This run uses the ASAP7 PDK with modified .lib files. The gates' delay, capacitance and power values were changed, so the results differ from those of the original ASAP7. The other PDK files (.lef, .gds, wire RC) are unchanged.

$ cat config.mk
export PLATFORM = asap7
export DESIGN_NAME = l1_port_arbiter
export DESIGN_NICKNAME = d
export VERILOG_FILES = /design/src/rtl/l1_port_arbiter_pkg.sv /design/src/rtl/l1_arb_sat_counter.sv /design/src/rtl/l1_port_arbiter.sv
export SDC_FILE = /design/constraint.sdc
export NUM_CORES = 1
export LEC_CHECK = 0
export BC_NLDM_LIB_FILES = /design/modified/asap7sc7p5t_AO_RVT_FF_nldm_211120.lib /design/modified/asap7sc7p5t_INVBUF_RVT_FF_nldm_220122.lib /design/modified/asap7sc7p5t_OA_RVT_FF_nldm_211120.lib /design/modified/asap7sc7p5t_SIMPLE_RVT_FF_nldm_211120.lib /design/modified/asap7sc7p5t_SEQ_RVT_FF_nldm_220123.lib
export BUFFER_PORTS_ARGS = -buffer_cell BUFx2_ASAP7_75t_R
export CAP_MARGIN = 20
export CORE_MARGIN = 1
export CORE_UTILIZATION = 44
export CORNER = BC
export DETAILED_ROUTE_END_ITERATION = 10
export PLACE_DENSITY = 0.73
export RECOVER_POWER = 50
export SYNTH_ARGS = -nofsm -noshare
export SYNTH_HDL_FRONTEND = slang
export SYNTH_SLANG_ARGS = --single-unit
$ cat constraint.sdc
# times in ps, capacitances in fF
create_clock -name clk -period 2450 [get_ports clk]
set_input_delay 245 -clock clk [delete_from_list [all_inputs] [get_ports clk]]
set_output_delay 245 -clock clk [all_outputs]
set_load 1 [all_outputs]
$ cat src/rtl/l1_port_arbiter_pkg.sv
// Shared types for the two-port L1 arbiter: FSM states, requester ids and the
// access-size encodings understood by both the CPU ports and the L1.
package l1_port_arbiter_pkg;

  typedef enum logic [1:0] {
    ST_IDLE  = 2'd0,
    ST_ISSUE = 2'd1,
    ST_WAIT  = 2'd2
  } arb_state_t;

  typedef logic req_id_t;
  localparam req_id_t REQ_FETCH = 1'b0;
  localparam req_id_t REQ_DATA  = 1'b1;

  localparam logic [2:0] DTYPE_BYTE   = 3'd0;
  localparam logic [2:0] DTYPE_HALF   = 3'd1;
  localparam logic [2:0] DTYPE_WORD   = 3'd2;
  localparam logic [2:0] DTYPE_DOUBLE = 3'd3;

  typedef struct packed {
    logic        we;
    logic [63:0] addr;
    logic [63:0] wr_data;
    logic [2:0]  dtype;
  } l1_req_t;

endpackage

$ cat src/rtl/l1_arb_sat_counter.sv
// Saturating up-counter used to count accepted requests per requester port.
module l1_arb_sat_counter #(
  parameter int CNT_W = 16
) (
  input  logic             clk,
  input  logic             rst,
  input  logic             inc,
  output logic [CNT_W-1:0] cnt
);

  localparam logic [CNT_W-1:0] CNT_MAX = {CNT_W{1'b1}};
  localparam logic [CNT_W-1:0] CNT_ONE = {{(CNT_W-1){1'b0}}, 1'b1};

  always_ff @(posedge clk or posedge rst) begin
    if (rst) begin
      cnt <= '0;
    end else if (inc && (cnt != CNT_MAX)) begin
      cnt <= cnt + CNT_ONE;
    end
  end

endmodule

$ cat src/rtl/l1_port_arbiter.sv
// Round-robin arbiter between the fetch (0) and data (1) CPU ports in front of
// a single-outstanding L1 request channel.
module l1_port_arbiter
  import l1_port_arbiter_pkg::*;
#(
  parameter int CNT_W   = 16,
  parameter bit RST_PTR = 1'b1
) (
  input  logic             clk,
  input  logic             rst,
  input  logic             m0_valid,
  output logic             m0_ready,
  input  logic             m0_we,
  input  logic [63:0]      m0_addr,
  input  logic [63:0]      m0_wr_data,
  input  logic [2:0]       m0_dtype,
  output logic             m0_resp_valid,
  output logic [63:0]      m0_rd_data,
  input  logic             m1_valid,
  output logic             m1_ready,
  input  logic             m1_we,
  input  logic [63:0]      m1_addr,
  input  logic [63:0]      m1_wr_data,
  input  logic [2:0]       m1_dtype,
  output logic             m1_resp_valid,
  output logic [63:0]      m1_rd_data,
  output logic             cpu_to_l1__valid,
  output logic             cpu_to_l1__we,
  output logic [63:0]      cpu_to_l1__addr,
  output logic [63:0]      cpu_to_l1__wr_data,
  output logic [2:0]       cpu_to_l1__dtype,
  input  logic             cpu_to_l1__ready,
  input  logic [63:0]      cpu_to_l1__rd_data,
  output logic             busy,
  output logic [CNT_W-1:0] grant_cnt_0,
  output logic [CNT_W-1:0] grant_cnt_1
);

  arb_state_t  state;
  req_id_t     ptr;
  req_id_t     owner;
  l1_req_t     req_q;
  logic        grant0;
  logic        grant1;
  logic        accept;
  logic        l1_valid_q;
  logic        busy_q;
  logic        resp0_q;
  logic        resp1_q;
  logic [63:0] rd0_q;
  logic [63:0] rd1_q;

  // ptr names the port that wins when both request together.
  always_comb begin
    grant0 = 1'b0;
    grant1 = 1'b0;
    if ((state == ST_IDLE) && !rst) begin
      if (m0_valid && m1_valid) begin
        grant1 = (ptr == REQ_DATA);
        grant0 = (ptr == REQ_FETCH);
      end else begin
        grant0 = m0_valid;
        grant1 = m1_valid;
      end
    end
  end

  assign accept = grant0 | grant1;

  always_ff @(posedge clk or posedge rst) begin
    if (rst) begin
      state      <= ST_IDLE;
      ptr        <= req_id_t'(RST_PTR);
      owner      <= REQ_FETCH;
      req_q      <= '0;
      l1_valid_q <= 1'b0;
      busy_q     <= 1'b0;
      resp0_q    <= 1'b0;
      resp1_q    <= 1'b0;
      rd0_q      <= '0;
      rd1_q      <= '0;
    end else begin
      resp0_q <= 1'b0;
      resp1_q <= 1'b0;
      case (state)
        ST_IDLE: begin
          if (accept) begin
            owner      <= grant1 ? REQ_DATA : REQ_FETCH;
            ptr        <= grant1 ? REQ_FETCH : REQ_DATA;
            req_q      <= grant1 ? l1_req_t'{m1_we, m1_addr, m1_wr_data, m1_dtype}
                                 : l1_req_t'{m0_we, m0_addr, m0_wr_data, m0_dtype};
            l1_valid_q <= 1'b1;
            busy_q     <= 1'b1;
            state      <= ST_ISSUE;
          end
        end
        ST_ISSUE: begin
          if (cpu_to_l1__ready) begin
            l1_valid_q <= 1'b0;
            state      <= ST_WAIT;
          end
        end
        ST_WAIT: begin
          if (cpu_to_l1__ready) begin
            busy_q <= 1'b0;
            state  <= ST_IDLE;
            if (owner == REQ_DATA) begin
              rd1_q   <= cpu_to_l1__rd_data;
              resp1_q <= 1'b1;
            end else begin
              rd0_q   <= cpu_to_l1__rd_data;
              resp0_q <= 1'b1;
            end
          end
        end
        default: begin
          l1_valid_q <= 1'b0;
          busy_q     <= 1'b0;
          state      <= ST_IDLE;
        end
      endcase
    end
  end

  assign m0_ready           = grant0;
  assign m1_ready           = grant1;
  assign m0_resp_valid      = resp0_q;
  assign m1_resp_valid      = resp1_q;
  assign m0_rd_data         = rd0_q;
  assign m1_rd_data         = rd1_q;
  assign cpu_to_l1__valid   = l1_valid_q;
  assign cpu_to_l1__we      = req_q.we;
  assign cpu_to_l1__addr    = req_q.addr;
  assign cpu_to_l1__wr_data = req_q.wr_data;
  assign cpu_to_l1__dtype   = req_q.dtype;
  assign busy               = busy_q;

  l1_arb_sat_counter #(.CNT_W(CNT_W)) u_cnt_0 (
    .clk (clk),
    .rst (rst),
    .inc (grant0),
    .cnt (grant_cnt_0)
  );

  l1_arb_sat_counter #(.CNT_W(CNT_W)) u_cnt_1 (
    .clk (clk),
    .rst (rst),
    .inc (grant1),
    .cnt (grant_cnt_1)
  );

endmodule

$ cat asap7_excerpts/config.mk
# Excerpt of asap7/config.mk
# The design's config.mk overrides what is set with ?=.
export DONT_USE_CELLS          = *x1p*_ASAP7* *xp*_ASAP7*
export DONT_USE_CELLS          += SDF* ICG*
export MIN_ROUTING_LAYER       ?= M2
export MIN_CLK_ROUTING_LAYER   ?= M4
export MAX_ROUTING_LAYER       ?= M7
$ cat asap7_excerpts/tech.lef
# Excerpt of asap7/lef/asap7_tech_1x_201209.lef
LAYER M2
  TYPE ROUTING ;
  DIRECTION HORIZONTAL ;
  WIDTH 0.018 ;
  PITCH 0.045 0.036 ;
END M2
LAYER M3
  TYPE ROUTING ;
  DIRECTION VERTICAL ;
  PITCH 0.036 ;
  WIDTH 0.018 ;
END M3
LAYER M4
  TYPE ROUTING ;
  DIRECTION HORIZONTAL ;
  PITCH 0.048 ;
  WIDTH 0.024 ;
END M4
LAYER M5
  TYPE ROUTING ;
  DIRECTION VERTICAL ;
  PITCH 0.048 ;
  WIDTH 0.024 ;
END M5
LAYER M6
  TYPE ROUTING ;
  DIRECTION HORIZONTAL ;
  PITCH 0.064 ;
  WIDTH 0.032 ;
END M6
LAYER M7
  TYPE ROUTING ;
  DIRECTION VERTICAL ;
  PITCH 0.064 ;
  WIDTH 0.032 ;
  TYPE ROUTING ;
  DIRECTION VERTICAL ;
END M7
# Excerpt of asap7/lef/asap7sc7p5t_28_R_1x_220121a.lef
SITE asap7sc7p5t
  CLASS CORE ;
  SIZE 0.054 BY 0.270 ;
END asap7sc7p5t
$ cat asap7_excerpts/setRC.tcl
# Excerpt of asap7/setRC.tcl
# kohm/um and fF/um, for estimates until the routed wires are extracted.
set_layer_rc -layer M2 -resistance 4.62311E-02 -capacitance 1.84542E-01
set_layer_rc -layer M3 -resistance 3.63251E-02 -capacitance 1.53955E-01
set_layer_rc -layer M4 -resistance 2.03083E-02 -capacitance 1.89434E-01
set_layer_rc -layer M5 -resistance 1.93005E-02 -capacitance 1.71593E-01
set_layer_rc -layer M6 -resistance 1.18619E-02 -capacitance 1.76146E-01
set_layer_rc -layer M7 -resistance 1.25311E-02 -capacitance 1.47030E-01
set_wire_rc -signal -resistance 3.23151E-02 -capacitance 1.73323E-01
set_wire_rc -clock -resistance 5.13971E-02 -capacitance 1.44549E-01
$ cat asap7_excerpts/modified/cells.lib
/* modified .lib: these are not the original PDK's values */
/* Excerpt of the modified library that the flow read. It holds, for a selection of cell families,
   the type with the most total area after synthesis (run 1). It also covers part of the worst setup
   path after synthesis (run 1). Some of that path's arcs have their delay table, with only the
   index points near the path's slews and loads. Further tables are examples, with their first few
   index points only. All files have the units and conditions of the first. Everything else is left
   out. */
/* /design/modified/asap7sc7p5t_AO_RVT_FF_nldm_211120.lib (modified) */
library (asap7sc7p5t_AO_RVT_FF_nldm_211120) {
  delay_model : table_lookup;
  capacitive_load_unit (1,ff);
  leakage_power_unit : "1pW";
  time_unit : "1ps";
  voltage_unit : "1V";
  input_threshold_pct_fall : 50;
  input_threshold_pct_rise : 50;
  nom_voltage : 0.77;
  output_threshold_pct_fall : 50;
  output_threshold_pct_rise : 50;
  slew_lower_threshold_pct_fall : 10;
  slew_lower_threshold_pct_rise : 10;
  slew_upper_threshold_pct_fall : 90;
  slew_upper_threshold_pct_rise : 90;
  lu_table_template (delay_template_7x7_x1) {
    variable_1 : input_net_transition;
    variable_2 : total_output_net_capacitance;
  }
  cell (AO21x1_ASAP7_75t_R) {
    area : 0.08748;
    leakage_power () {
      value : 41.0076;
    }
    pin (Y) {
      direction : output;
      function : "(A1 * A2) + (B)";
      max_capacitance : 46.08;
      timing () {
        related_pin : "A1";
        timing_sense : positive_unate;
        timing_type : combinational;
        cell_rise (delay_template_7x7_x1) {
          index_1 ("5, 10");
          index_2 ("0.72, 1.44, 2.88");
          values ( \
            "8.85996, 10.4944, 13.422", \
            "9.49082, 11.128, 14.0517" \
          );
        }
      }
    }
    pin (A1) {
      direction : input;
      capacitance : 0.76881;
      rise_capacitance : 0.76881;
      fall_capacitance : 0.75838;
    }
    pin (A2) {
      direction : input;
      capacitance : 0.786375;
      rise_capacitance : 0.786375;
      fall_capacitance : 0.786161;
    }
    pin (B) {
      direction : input;
      capacitance : 0.786734;
      rise_capacitance : 0.777254;
      fall_capacitance : 0.786734;
    }
  }
}
/* /design/modified/asap7sc7p5t_INVBUF_RVT_FF_nldm_220122.lib (modified) */
library (asap7sc7p5t_INVBUF_RVT_FF_nldm_211120) {
  lu_table_template (delay_template_7x7_x1) {
    variable_1 : input_net_transition;
    variable_2 : total_output_net_capacitance;
  }
  power_lut_template (power_template_7x7_x1) {
    variable_1 : input_transition_time;
    variable_2 : total_output_net_capacitance;
  }
  cell (BUFx2_ASAP7_75t_R) {
    area : 0.0729;
    leakage_power () {
      value : 53.9267;
    }
    pin (Y) {
      direction : output;
      function : "A";
      max_capacitance : 92.16;
    }
    pin (A) {
      direction : input;
      capacitance : 0.813629;
      rise_capacitance : 0.813629;
      fall_capacitance : 0.813155;
    }
  }
  cell (BUFx3_ASAP7_75t_R) {
    area : 0.08748;
    pin (Y) {
      direction : output;
      function : "A";
      max_capacitance : 92.16;
      timing () {
        related_pin : "A";
        timing_sense : positive_unate;
        timing_type : combinational;
        cell_rise (delay_template_7x7_x1) {
          index_1 ("20, 40, 80");
          index_2 ("2.88, 5.76, 11.52, 23.04");
          values ( \
            "19.9443, 23.2496, 29.2507, 40.9783", \
            "24.0865, 27.429, 33.5353, 45.2109", \
            "29.478, 32.9105, 39.0401, 50.7859" \
          );
        }
      }
    }
    pin (A) {
      direction : input;
      capacitance : 0.977853;
      rise_capacitance : 0.977646;
      fall_capacitance : 0.977853;
    }
  }
  cell (INVx1_ASAP7_75t_R) {
    area : 0.04374;
    leakage_power () {
      value : 21.8529;
    }
    pin (Y) {
      direction : output;
      function : "!A";
      max_capacitance : 46.08;
      timing () {
        related_pin : "A";
        timing_sense : negative_unate;
        timing_type : combinational;
        cell_rise (delay_template_7x7_x1) {
          index_1 ("5, 10");
          index_2 ("23.04, 46.08");
          values ( \
            "65.7241, 127.779", \
            "67.3426, 129.489" \
          );
        }
      }
      internal_power () {
        related_pin : "A";
        rise_power (power_template_7x7_x1) {
          index_1 ("5, 10");
          index_2 ("0.72, 1.44");
          values ( \
            "0.131136, 0.135058", \
            "0.126261, 0.128622" \
          );
        }
      }
    }
    pin (A) {
      direction : input;
      capacitance : 0.731576;
      rise_capacitance : 0.731535;
      fall_capacitance : 0.731576;
    }
  }
  cell (INVx2_ASAP7_75t_R) {
    area : 0.05832;
    pin (Y) {
      direction : output;
      function : "!A";
      max_capacitance : 92.16;
      timing () {
        related_pin : "A";
        timing_sense : negative_unate;
        timing_type : combinational;
        cell_rise (delay_template_7x7_x1) {
          index_1 ("20, 40");
          index_2 ("5.76, 11.52");
          values ( \
            "16.3141, 24.173", \
            "21.7949, 31.2537" \
          );
        }
      }
    }
    pin (A) {
      direction : input;
      capacitance : 1.41288;
      rise_capacitance : 1.41185;
      fall_capacitance : 1.41288;
    }
  }
}
/* /design/modified/asap7sc7p5t_OA_RVT_FF_nldm_211120.lib (modified) */
library (asap7sc7p5t_OA_RVT_FF_nldm_211120) {
  lu_table_template (delay_template_7x7_x1) {
    variable_1 : input_net_transition;
    variable_2 : total_output_net_capacitance;
  }
  power_lut_template (power_template_7x7_x1) {
    variable_1 : input_transition_time;
    variable_2 : total_output_net_capacitance;
  }
  cell (OA21x2_ASAP7_75t_R) {
    area : 0.10206;
    leakage_power () {
      value : 65.1162;
    }
    pin (Y) {
      direction : output;
      function : "(A1 * B) + (A2 * B)";
      max_capacitance : 92.16;
      timing () {
        related_pin : "A1";
        timing_sense : positive_unate;
        timing_type : combinational;
        cell_rise (delay_template_7x7_x1) {
          index_1 ("5, 10");
          index_2 ("1.44, 2.88, 5.76");
          values ( \
            "15.3067, 17.7833, 22.0255", \
            "16.737, 19.2141, 23.453" \
          );
        }
      }
      internal_power () {
        related_pin : "B";
        when : "(!A1 * A2)";
        rise_power (power_template_7x7_x1) {
          index_1 ("5, 10");
          index_2 ("1.44, 2.88");
          values ( \
            "0.267531, 0.279912", \
            "0.260261, 0.27182" \
          );
        }
      }
    }
    pin (A1) {
      direction : input;
      capacitance : 0.655458;
      rise_capacitance : 0.646727;
      fall_capacitance : 0.655458;
    }
    pin (A2) {
      direction : input;
      capacitance : 0.687399;
      rise_capacitance : 0.687399;
      fall_capacitance : 0.687326;
    }
    pin (B) {
      direction : input;
      capacitance : 0.6745;
      rise_capacitance : 0.6745;
      fall_capacitance : 0.667007;
    }
  }
}
/* /design/modified/asap7sc7p5t_SIMPLE_RVT_FF_nldm_211120.lib (modified) */
library (asap7sc7p5t_SIMPLE_RVT_FF_nldm_250407) {
  lu_table_template (delay_template_7x7) {
    variable_1 : input_net_transition;
    variable_2 : total_output_net_capacitance;
  }
  cell (AND2x2_ASAP7_75t_R) {
    area : 0.08748;
    cell_leakage_power : 53.9198;
    leakage_power () {
      value : 53.9198;
    }
    pin (Y) {
      direction : output;
      function : "(A * B)";
      max_capacitance : 92.16;
    }
    pin (A) {
      direction : input;
      capacitance : 0.531595;
      rise_capacitance : 0.531595;
      fall_capacitance : 0.520982;
    }
    pin (B) {
      direction : input;
      capacitance : 0.54239;
      rise_capacitance : 0.541571;
      fall_capacitance : 0.54239;
    }
  }
  cell (AND3x1_ASAP7_75t_R) {
    area : 0.08748;
    pin (Y) {
      direction : output;
      function : "(A * B * C)";
      max_capacitance : 46.08;
      timing () {
        related_pin : "C";
        timing_sense : positive_unate;
        timing_type : combinational;
        cell_rise (delay_template_7x7) {
          index_1 ("80, 160, 320");
          index_2 ("1.44, 2.88, 5.76");
          values ( \
            "28.5105, 33.5015, 42.4232", \
            "32.6616, 37.8858, 46.9959", \
            "37.8613, 43.5381, 53.0782" \
          );
        }
      }
    }
    pin (A) {
      direction : input;
      capacitance : 0.614123;
      rise_capacitance : 0.613277;
      fall_capacitance : 0.614123;
    }
    pin (B) {
      direction : input;
      capacitance : 0.5757;
      rise_capacitance : 0.5757;
      fall_capacitance : 0.565199;
    }
    pin (C) {
      direction : input;
      capacitance : 0.606692;
      rise_capacitance : 0.606692;
      fall_capacitance : 0.595469;
    }
  }
  cell (NAND2x1_ASAP7_75t_R) {
    area : 0.08748;
    cell_leakage_power : 61.3392;
    leakage_power () {
      value : 61.3392;
    }
    pin (Y) {
      direction : output;
      function : "(!A) + (!B)";
      max_capacitance : 46.08;
      timing () {
        related_pin : "A";
        timing_sense : negative_unate;
        timing_type : combinational;
        cell_fall (delay_template_7x7) {
          index_1 ("40, 80, 160");
          index_2 ("1.44, 2.88, 5.76");
          values ( \
            "7.74608, 10.528, 15.2371", \
            "9.02108, 12.7062, 18.5131", \
            "9.71829, 14.7523, 22.5231" \
          );
        }
      }
    }
    pin (A) {
      direction : input;
      capacitance : 1.08977;
      rise_capacitance : 1.08977;
      fall_capacitance : 1.05576;
    }
    pin (B) {
      direction : input;
      capacitance : 1.09136;
      rise_capacitance : 1.08973;
      fall_capacitance : 1.09136;
    }
  }
  cell (NOR2x1_ASAP7_75t_R) {
    area : 0.08748;
    cell_leakage_power : 25.2301;
    leakage_power () {
      value : 25.2301;
    }
    pin (Y) {
      direction : output;
      function : "(!A * !B)";
      max_capacitance : 46.08;
      timing () {
        related_pin : "A";
        timing_sense : negative_unate;
        timing_type : combinational;
        cell_rise (delay_template_7x7) {
          index_1 ("5, 10, 20");
          index_2 ("0.72, 1.44");
          values ( \
            "6.0407, 7.72253", \
            "7.12574, 8.86125", \
            "8.52362, 10.5928" \
          );
        }
      }
    }
    pin (A) {
      direction : input;
      capacitance : 1.10033;
      rise_capacitance : 1.06328;
      fall_capacitance : 1.10033;
    }
    pin (B) {
      direction : input;
      capacitance : 1.11523;
      rise_capacitance : 1.11523;
      fall_capacitance : 1.11325;
    }
  }
  cell (OR3x1_ASAP7_75t_R) {
    area : 0.08748;
    cell_leakage_power : 54.605;
    leakage_power () {
      value : 54.605;
    }
    pin (Y) {
      direction : output;
      function : "(A) + (B) + (C)";
      max_capacitance : 46.08;
      timing () {
        related_pin : "A";
        timing_sense : positive_unate;
        timing_type : combinational;
        cell_rise (delay_template_7x7) {
          index_1 ("5, 10");
          index_2 ("0.72, 1.44");
          values ( \
            "8.68741, 10.4975", \
            "9.91121, 11.7236" \
          );
        }
      }
    }
    pin (A) {
      direction : input;
      capacitance : 0.797508;
      rise_capacitance : 0.797508;
      fall_capacitance : 0.79601;
    }
    pin (B) {
      direction : input;
      capacitance : 0.748088;
      rise_capacitance : 0.733781;
      fall_capacitance : 0.748088;
    }
    pin (C) {
      direction : input;
      capacitance : 0.788447;
      rise_capacitance : 0.772459;
      fall_capacitance : 0.788447;
    }
  }
  cell (TIEHIx1_ASAP7_75t_R) {
    area : 0.04374;
    cell_leakage_power : 0.648635;
    leakage_power () {
      value : 0.648635;
    }
    pin (H) {
      direction : output;
      function : "1";
    }
  }
  cell (XNOR2x2_ASAP7_75t_R) {
    area : 0.16038;
    cell_leakage_power : 67.9206;
    leakage_power () {
      value : 67.9206;
    }
    pin (Y) {
      direction : output;
      function : "(A * B) + (!A * !B)";
      max_capacitance : 92.16;
      timing () {
        related_pin : "A";
        timing_sense : non_unate;
        timing_type : combinational;
        cell_rise (delay_template_7x7) {
          index_1 ("5, 10, 20");
          index_2 ("1.44, 2.88");
          values ( \
            "14.9294, 16.5619", \
            "15.7613, 17.3977", \
            "17.2173, 18.8516" \
          );
        }
      }
    }
    pin (A) {
      direction : input;
      capacitance : 1.34198;
      rise_capacitance : 1.33403;
      fall_capacitance : 1.34198;
    }
    pin (B) {
      direction : input;
      capacitance : 1.25778;
      rise_capacitance : 1.25778;
      fall_capacitance : 1.13859;
    }
  }
}
/* /design/modified/asap7sc7p5t_SEQ_RVT_FF_nldm_220123.lib (modified) */
library (asap7sc7p5t_SEQ_RVT_FF_nldm_220123) {
  lu_table_template (delay_template_7x7) {
    variable_1 : input_net_transition;
    variable_2 : total_output_net_capacitance;
  }
  power_lut_template (passive_power_template_7x1) {
    variable_1 : input_transition_time;
  }
  cell (DFFASRHQNx1_ASAP7_75t_R) {
    area : 0.37908;
    leakage_power () {
      value : 148.723;
    }
    pin (QN) {
      direction : output;
      function : "IQN";
      max_capacitance : 46.08;
      timing () {
        related_pin : "CLK";
        timing_sense : non_unate;
        timing_type : rising_edge;
        cell_rise (delay_template_7x7) {
          index_1 ("5, 10");
          index_2 ("0.72, 1.44");
          values ( \
            "22.9052, 25.095", \
            "23.8446, 26.0406" \
          );
        }
      }
    }
    pin (CLK) {
      direction : input;
      capacitance : 0.623908;
      rise_capacitance : 0.623908;
      fall_capacitance : 0.623668;
      internal_power () {
        when : "(!D * !RESETN * !SETN * !QN)";
        rise_power (passive_power_template_7x1) {
          index_1 ("5, 10");
          values ( \
            "0.39471, 0.388999" \
          );
        }
      }
    }
    pin (D) {
      direction : input;
      capacitance : 0.773052;
      rise_capacitance : 0.773052;
      fall_capacitance : 0.769434;
    }
    pin (RESETN) {
      direction : input;
      capacitance : 0.995607;
      rise_capacitance : 0.995607;
      fall_capacitance : 0.992376;
    }
    pin (SETN) {
      direction : input;
      capacitance : 1.44393;
      rise_capacitance : 1.44102;
      fall_capacitance : 1.44393;
    }
    ff (IQN,IQNN) {
      clear : "!SETN";
      clocked_on : "CLK";
      next_state : "!D";
      preset : "!RESETN";
    }
  }
}
(results with the modified .lib)
Use of the excerpt's cells after synthesis (run 1)
Instances and area: DFFASRHQNx1 (count 300, area of all instances 113.724 um^2); OA21x2 (count 228, area of all instances 23.270 um^2); INVx1 (count 305, area of all instances 13.341 um^2); OR3x1 (count 147, area of all instances 12.860 um^2); AO21x1 (count 98, area of all instances 8.573 um^2); NAND2x1 (count 96, area of all instances 8.398 um^2); BUFx2 (count 86, area of all instances 6.269 um^2); NOR2x1 (count 46, area of all instances 4.024 um^2); XNOR2x2 (count 15, area of all instances 2.406 um^2); BUFx3 (count 11, area of all instances 0.962 um^2); AND2x2 (count 6, area of all instances 0.525 um^2); AND3x1 (count 4, area of all instances 0.350 um^2); INVx2 (count 2, area of all instances 0.117 um^2); TIEHIx1 (count 1, area of all instances 0.044 um^2); other types (12) (count 172, area of all instances 18.473 um^2); all cells (count 1517, area of all instances 213.335 um^2).

Worst setup path after synthesis (run 1), arc by arc
OpenSTA, ideal clock, no wires.

Path kind: input to output. Arrival at the input port: 245.0 ps.

Arc by arc: INVx1 (pins A to Y, edges fall to rise, input transition 0.0 ps, load capacitance 299.73 fF, cell delay 808.2 ps); AND3x1 (pins C to Y, edges rise to rise, input transition 1824.5 ps, load capacitance 3.81 fF, cell delay 101.1 ps); NAND2x1 (pins A to Y, edges rise to fall, input transition 56.4 ps, load capacitance 4.67 fF, cell delay 14.6 ps); INVx2 (pins A to Y, edges fall to rise, input transition 20.1 ps, load capacitance 5.86 fF, cell delay 16.5 ps); BUFx3 (pins A to Y, edges rise to rise, input transition 21.9 ps, load capacitance 8.68 fF, cell delay 26.7 ps); BUFx3 (pins A to Y, edges rise to rise, input transition 23.5 ps, load capacitance 6.44 fF, cell delay 24.7 ps).

Arrival time: 1236.8 ps. Data required time: 2205.0 ps. Setup slack: 968.2 ps.

(results with the modified .lib)
==> flow_summary.json, run 1 <==
{
  "status": "complete, but fails checks",
  "violations": "capacitance limit, slew limit",
  "fp.dieArea_um2": 576.9,
  "max-cap-violations": 1,
  "cp.required_ps": 2205,
  "crit_path_frequent_cell": "BUFx2",
  "ys_types": 26,
  "finalSetupViolCount": 0,
  "m2Wirelength_um": 1968,
  "cts_buffer_depth": 3,
  "ant_nets": 0,
  "grt.overflow.total": 0,
  "drt-pass1-iter-count": 5,
  "dp_hpwl_um": 4563,
  "io_buffers": 630,
  "pwr-share-seq": 0.413,
  "fmax_mhz": 1189,
  "holdBufCountCts": 0,
  "tritoncts": "done",
  "dpl_worst_slack_ps": 1687,
  "end_kind": "primary output",
  "path_class": "primary input to primary output",
  "die_w_um": 24.02,
  "power.internal_uw": 675.0,
  "num-fill-cells": 2566,
  "vdd_drop_max_uv": 2298,
  "ios": 631,
  "path_clk_slew_ps": 19,
  "synth.avg_cell_area_um2": 0.1406,
  "startpoint": "rst",
  "syn2layout_area_growth_pct": 29.61,
  "synth_area_leader_cell": "DFFASRHQNx1",
  "post-cts-setup-buffer-count": 0,
  "wl_per_cell_um": 2.384,
  "power_frac_comb": 0.450,
  "die_h_um": 24.02,
  "synth_area_leaders": "DFFASRHQNx1, OA21x2, INVx1",
  "grtUsageTotal": 0.1225,
  "min_period_over_period": 0.3433,
  "nets": 2711,
  "rsz0062_at_grt": "no",
  "vias": 17280,
  "via_per_inst": 6.788,
  "fin_setup_tns_ps": 0,
  "clkPwrFrac": 0.137,
  "cts_made_buffers": 14,
  "route.detailed.drc": 0,
  "worst_setup_path_start_kind": "primary input",
  "crit_chain": "BUFx2, INVx1, AND3x1, NAND2x1, INVx3, BUFx24, BUFx2",
  "worstReg2RegStart": "ptr",
  "ff_latch_area_um2": 113.7,
  "rrSetupSlack_ps": 2047,
  "crit_family": "buffers and inverters",
  "drt_iter0_drc": 484,
  "min_to": "u_cnt_0.cnt[15]",
  "yosysTopAreaCellShare": 0.5331,
  "holdCritPathClass": "flip-flop to flip-flop",
  "min_from": "u_cnt_0.cnt[15]",
  "slew_violations": 96,
  "detail_route.wirelength_um": 6070,
  "r2r_end": "cpu_to_l1__wr_data[49]",
  "slowest_stage": "INVx1",
  "place_congestion": 0.5999,
  "maxSlewHeadroom": -0.6657,
  "grt_pass1_vias": 15910,
  "drive_above_1_share": 0.4253,
  "period_needed_ps": 841.0,
  "multi_input_area_um2": 78.76,
  "power.density_mw_per_mm2": 3655,
  "start_util": 0.4438,
  "leakage_uw": 0.09119,
  "setup_ws_ps": 1609,
  "cts_htree_levels": 1,
  "critical-path-max-stage-delay_ps": 80,
  "ys_seq_area_frac": 0.5331,
  "cts_resized": 0,
  "clock_sinks": 300,
  "synthesis.area_um2": 213.3,
  "yosys_warnings": 1,
  "cts_root_buf": "BUFx8",
  "r2r_cells": 7,
  "path_buf_inv": 5,
  "switchingPower_uw": 335.6,
  "grt_pass1_wl_um": 9085,
  "clock_latency_ps": 82,
  "finClkSkew_ps": 9.213,
  "cp_max_fo": 54,
  "dr_wl_m4_um": 1070,
  "synthCells": 1517,
  "core-area_um2": 480.7,
  "hold_viol": 0,
  "routed-wl-m3_um": 2579,
  "grt_max_degree": 114,
  "worstMarginPinSlew_ps": 533.0,
  "antennaDiodeCount": 0,
  "power.share.switching": 0.3321,
  "synth-seq-cells": 300,
  "cp.arrival_ps": 596,
  "hold_path_depth": 1,
  "num_rows": 81
}
routing by layer:
| layer | share of wire | GRT usage |
|---|---|---|
| M2 | 0.32 | 0.2681 |
| M6 | 0 | 0 |
| M5 | 0.074 | 0.05350 |
| M7 | 0 | 0 |
| M4 | 0.18 | 0.07637 |
| M3 | 0.42 | 0.2157 |
power groups by stage:
stage / Clock (µW) / Sequential, µW / Combinational [µW]
6_report: 139 / 417 / 455
5_1_grt: 145 / 421 / 475
4_1_cts: 140 / 416 / 455
3_5_place_dp: 0 / 422 / 454
3_3_place_gp: 0 / 422 / 450
2_1_floorplan: 0 / 426 / 300
area by class of cell:
cell class              instances  area share
clock inverters                 4   0.0007909
repair buffers                644      0.1721
tie cells                     300     0.04746
inverters                     307     0.04877
well taps                     162     0.01708
flip-flops and latches        300      0.4113
multi-input cells             811      0.2848
clock buffers                  18     0.01772
flip-flops by register name, indices dropped and copies added (netlist names):
signal and cells:
cpu_to_l1__addr 64, cpu_to_l1__wr_data 64, m0_rd_data 64, m1_rd_data 64, u_cnt_0.cnt 16, u_cnt_1.cnt 16
cpu_to_l1__dtype 3, state 2, busy 1, cpu_to_l1__valid 1, cpu_to_l1__we 1, m0_resp_valid 1
m1_resp_valid 1, owner 1, ptr 1
worst register-to-register path, stage by stage (launching register included):
cell,delay (ps)
DFFASRHQNx1,35
AND2x2,22
OR5x2,57
BUFx3,70
BUFx6f,63
OR2x2,123
AO21x1,12
OA21x2,12
stage by stage:
stage	hold slack, ps	instances	util	total power (µW)	area [µm²]
4_1_cts	27.23	2545	0.5754	1012	276.6
3_5_place_dp	27.23	2523	0.5647	875.8	271.4
3_3_place_gp	27.05	2522	0.5638	872.7	271.0
2_1_floorplan	25.37	1816	-	726.0	226.4
5_1_grt	28.52	2546	0.5753	1041	276.5
6_report	27.30	2546	0.5753	1011	276.5
kinds of logic after synthesis:
family / synth area share
AOI/OAI and AO/OA: 0.1832
xor gates and xnor gates: 0.01210
buffers and inverters: 0.09766
DFF: 0.5331
other: 0.0002050
and+or+nand+nor: 0.1738
cells in the final DEF (no fill, tap or decap), types with 2 or more instances in the layout:
| master | Yosys | final |
|---|---|---|
| TIEHIx1 | 1 | 300 |
| OAI21x1 | 7 | 7 |
| OR4x1 | 11 | 11 |
| OR2x2 | 96 | 96 |
| XNOR2x2 | 15 | 15 |
| AOI21x1 | 4 | 4 |
| NOR3x1 | 2 | 2 |
| AND3x1 | 4 | 4 |
| BUFx8 | 0 | 6 |
| AO21x1 | 98 | 98 |
| NAND2x1 | 96 | 96 |
| BUFx2 | 86 | 633 |
| NOR2x1 | 46 | 46 |
| OR5x1 | 7 | 6 |
| OA21x2 | 228 | 228 |
| INVx2 | 2 | 2 |
| AND2x2 | 6 | 6 |
| DFFASRHQNx1 | 300 | 300 |
| BUFx3 | 11 | 8 |
| BUFx16f | 0 | 12 |
| INVx1 | 305 | 307 |
| OR3x1 | 147 | 146 |
| AO221x1 | 40 | 40 |
| BUFx6f | 1 | 2 |
cell usage after synthesis:
| master | count |
|---|---|
| AND3x1 | 4 |
| BUFx6f | 1 |
| OA211x2 | 1 |
| XNOR2x1 | 1 |
| OR4x1 | 11 |
| NOR2x1 | 46 |
| BUFx3 | 11 |
| DFFASRHQNx1 | 300 |
| INVx2 | 2 |
| BUFx2 | 86 |
| AND4x1 | 1 |
| OR2x2 | 96 |
| AO221x1 | 40 |
| AND2x2 | 6 |
| XNOR2x2 | 15 |
| OR3x1 | 147 |
| INVx1 | 305 |
| AOI21x1 | 4 |
| AO21x1 | 98 |
| OR5x1 | 7 |
| NAND2x1 | 96 |
| NAND3x1 | 1 |
| TIEHIx1 | 1 |
| OA21x2 | 228 |
| NOR3x1 | 2 |
| OAI21x1 | 7 |
worst max-delay path by stage:
stage / slack [ps] / cells after the start / to
floorplan: 968 / 6 / m0_ready
global placement: 1654 / 6 / m0_ready
detailed placement: 1687 / 6 / m0_ready
CTS: 1688 / 6 / m0_ready
global route: 1600 / 7 / m0_ready
finish: 1609 / 7 / m0_ready
Power figures use the tool's default switching activity.
==> inputs of run 2 (changes only) <==
==> constraint.sdc (replaced) <==
# times in ps, capacitances in fF
create_clock -name clk -period 850 [get_ports clk]
set_input_delay 85 -clock clk [delete_from_list [all_inputs] [get_ports clk]]
set_output_delay 85 -clock clk [all_outputs]
set_load 1 [all_outputs]
(results with the modified .lib)
==> run 2 against run 1 <==
  * The run still ends with capacitance limit, slew limit unresolved
  * Worst setup slack lost 1200 ps
  * Utilization grew 0.14 points
  * Clock-buffer cell count increased by 2
  * Clock skew fell by 0.41 ps
  * Cell count barely moved
  * Sequential power rose to 2.9 times the previous value
  * Critical path type is now flip-flop to primary output
==> flow_summary.json, run 2 (synthesized netlist as in run 1, its figures left out) <==
{
  "multi_input_area_um2": 78.76,
  "hold_path_depth": 2,
  "finalSetupViolCount": 0,
  "hold_viol": 0,
  "nets": 2710,
  "antennaDiodeCount": 0,
  "switchingPower_uw": 978.5,
  "drt_iter0_drc": 408,
  "holdCritPathClass": "primary input to flip-flop",
  "r2r_end": "cpu_to_l1__wr_data[44]",
  "crit_family": "buffers and inverters",
  "cts_made_buffers": 14,
  "pwr-share-seq": 0.410,
  "grt_max_degree": 119,
  "end_kind": "primary output",
  "max-cap-violations": 1,
  "worstMarginPinSlew_ps": 486.6,
  "die_w_um": 24.02,
  "slowest_stage": "INVx1",
  "min_to": "cpu_to_l1__wr_data[7]",
  "power.density_mw_per_mm2": 10600,
  "critical-path-max-stage-delay_ps": 129,
  "path_buf_inv": 2,
  "fin_hold_ws_ps": 17.10,
  "grtUsageTotal": 0.1234,
  "num-fill-cells": 2578,
  "power.share.switching": 0.3331,
  "via_per_inst": 6.841,
  "dr_wl_m4_um": 1091,
  "detail_route.wirelength_um": 6147,
  "power.internal_uw": 1959,
  "cp.arrival_ps": 395,
  "wl_per_cell_um": 2.413,
  "ff_latch_area_um2": 113.7,
  "holdBufCountCts": 0,
  "ios": 631,
  "rrSetupSlack_ps": 426,
  "clkPwrFrac": 0.143,
  "min_from": "m0_wr_data[7]",
  "place_congestion": 0.5991,
  "cp_max_fo": 46,
  "worst_setup_path_start_kind": "flip-flop",
  "fmax_mhz": 2084,
  "route.detailed.drc": 0,
  "grt_pass1_vias": 15890,
  "fp.dieArea_um2": 576.9,
  "rsz0062_at_grt": "no",
  "cts_buffer_depth": 3,
  "slew_violations": 100,
  "vias": 17420,
  "m2Wirelength_um": 1995,
  "cts_htree_levels": 1,
  "cts_root_buf": "BUFx8",
  "start_util": 0.4438,
  "dp_hpwl_um": 4602,
  "die_h_um": 24.02,
  "grt.overflow.total": 0,
  "path_class": "flip-flop to primary output",
  "clock_sinks": 300,
  "final_cell_mix": "BUFx2, INVx1, DFFASRHQNx1, TIEHIx1, OA21x2",
  "period_needed_ps": 479.8,
  "worstReg2RegStart": "ptr",
  "r2r_cells": 7,
  "min_period_over_period": 0.5644,
  "syn2layout_area_growth_pct": 29.93,
  "num_rows": 81,
  "drive_above_1_share": 0.4264,
  "layout_commonest_cell": "BUFx2",
  "path_clk_slew_ps": 32,
  "grt_pass1_wl_um": 9131,
  "drt-pass1-iter-count": 4,
  "finalPower_uw": 2937,
  "status": "complete, but fails checks",
  "cts_resized": 0,
  "tritoncts": "done",
  "io_buffers": 630,
  "routed-wl-m3_um": 2581,
  "leakage_uw": 0.09181,
  "power_frac_comb": 0.448,
  "vdd_drop_max_uv": 6895,
  "cp.required_ps": 765,
  "core-area_um2": 480.7,
  "ant_nets": 0,
  "clock_latency_ps": 82,
  "maxSlewHeadroom": -0.5207,
  "finClkSkew_ps": 8.798,
  "post-cts-setup-buffer-count": 0,
  "fin_setup_tns_ps": 0,
  "violations": "capacitance limit, slew limit",
  "crit_chain": "AND2x2, OR5x2, INVx1, BUFx2"
}
## run 2: cell count changes in the layout (fill, tap and decap cells not counted), sizes merged
cell | before | now
BUF | 662 | 663
CKINVDC | 0 | 1
INV | 311 | 310
## run 2: area by class of cell
| class | instances | share of cell area |
|---|---|---|
| multi-input combinational | 811 | 0.2842 |
| inverter | 307 | 0.04887 |
| tap | 162 | 0.01704 |
| clock inverter | 4 | 0.002051 |
| sequential | 300 | 0.4103 |
| tie | 300 | 0.04734 |
| timing repair buffer | 643 | 0.1715 |
| clock buffer | 20 | 0.01873 |
## run 2: how the worst max path moves through the flow
stage | startpoint | end | slack (ps) | depth (start not counted)
final | ptr | m1_ready | 370 | 4
after CTS | rst | m0_ready | 393 | 6
after detailed placement | rst | m0_ready | 393 | 6
after global placement | rst | m0_ready | 393 | 6
after global routing | ptr | m1_ready | 354 | 4
after floorplan | rst | m0_ready | 123 | 6
## run 2: worst register-to-register path: stages, from the launching register on
cell and delay (ps):
DFFASRHQNx1 36, AND2x2 23, OR5x2 61, BUFx6f 56, BUFx3 162, OR2x2 58
AO21x1 11, OA21x2 12
## run 2: power groups by stage
stage               Sequential, µW  Clock, µW  Combinational, µW
floorplan                     1210          0                865
global placement              1220          0               1300
detailed placement            1220          0               1310
CTS                           1200        421               1310
global route                  1220        436               1370
finish                        1200        419               1310
## run 2: per-stage QoR
step	std cells	setup slack, ps	util	cell area (µm²)
floorplan	1816	122.9	-	226.4
global placement	2522	393.4	0.5640	271.1
detailed placement	2522	393.4	0.5640	271.1
CTS	2546	392.7	0.5760	276.9
global route	2547	354.4	0.5767	277.2
finish	2547	370.2	0.5767	277.2
## run 2: layer usage
| metal | track usage | share of wire |
|---|---|---|
| M2 | 0.2723 | 0.32 |
| M3 | 0.2135 | 0.42 |
| M4 | 0.07737 | 0.18 |
| M5 | 0.05537 | 0.076 |
| M6 | 0.001698 | 0.0013 |
| M7 | 0 | 0 |
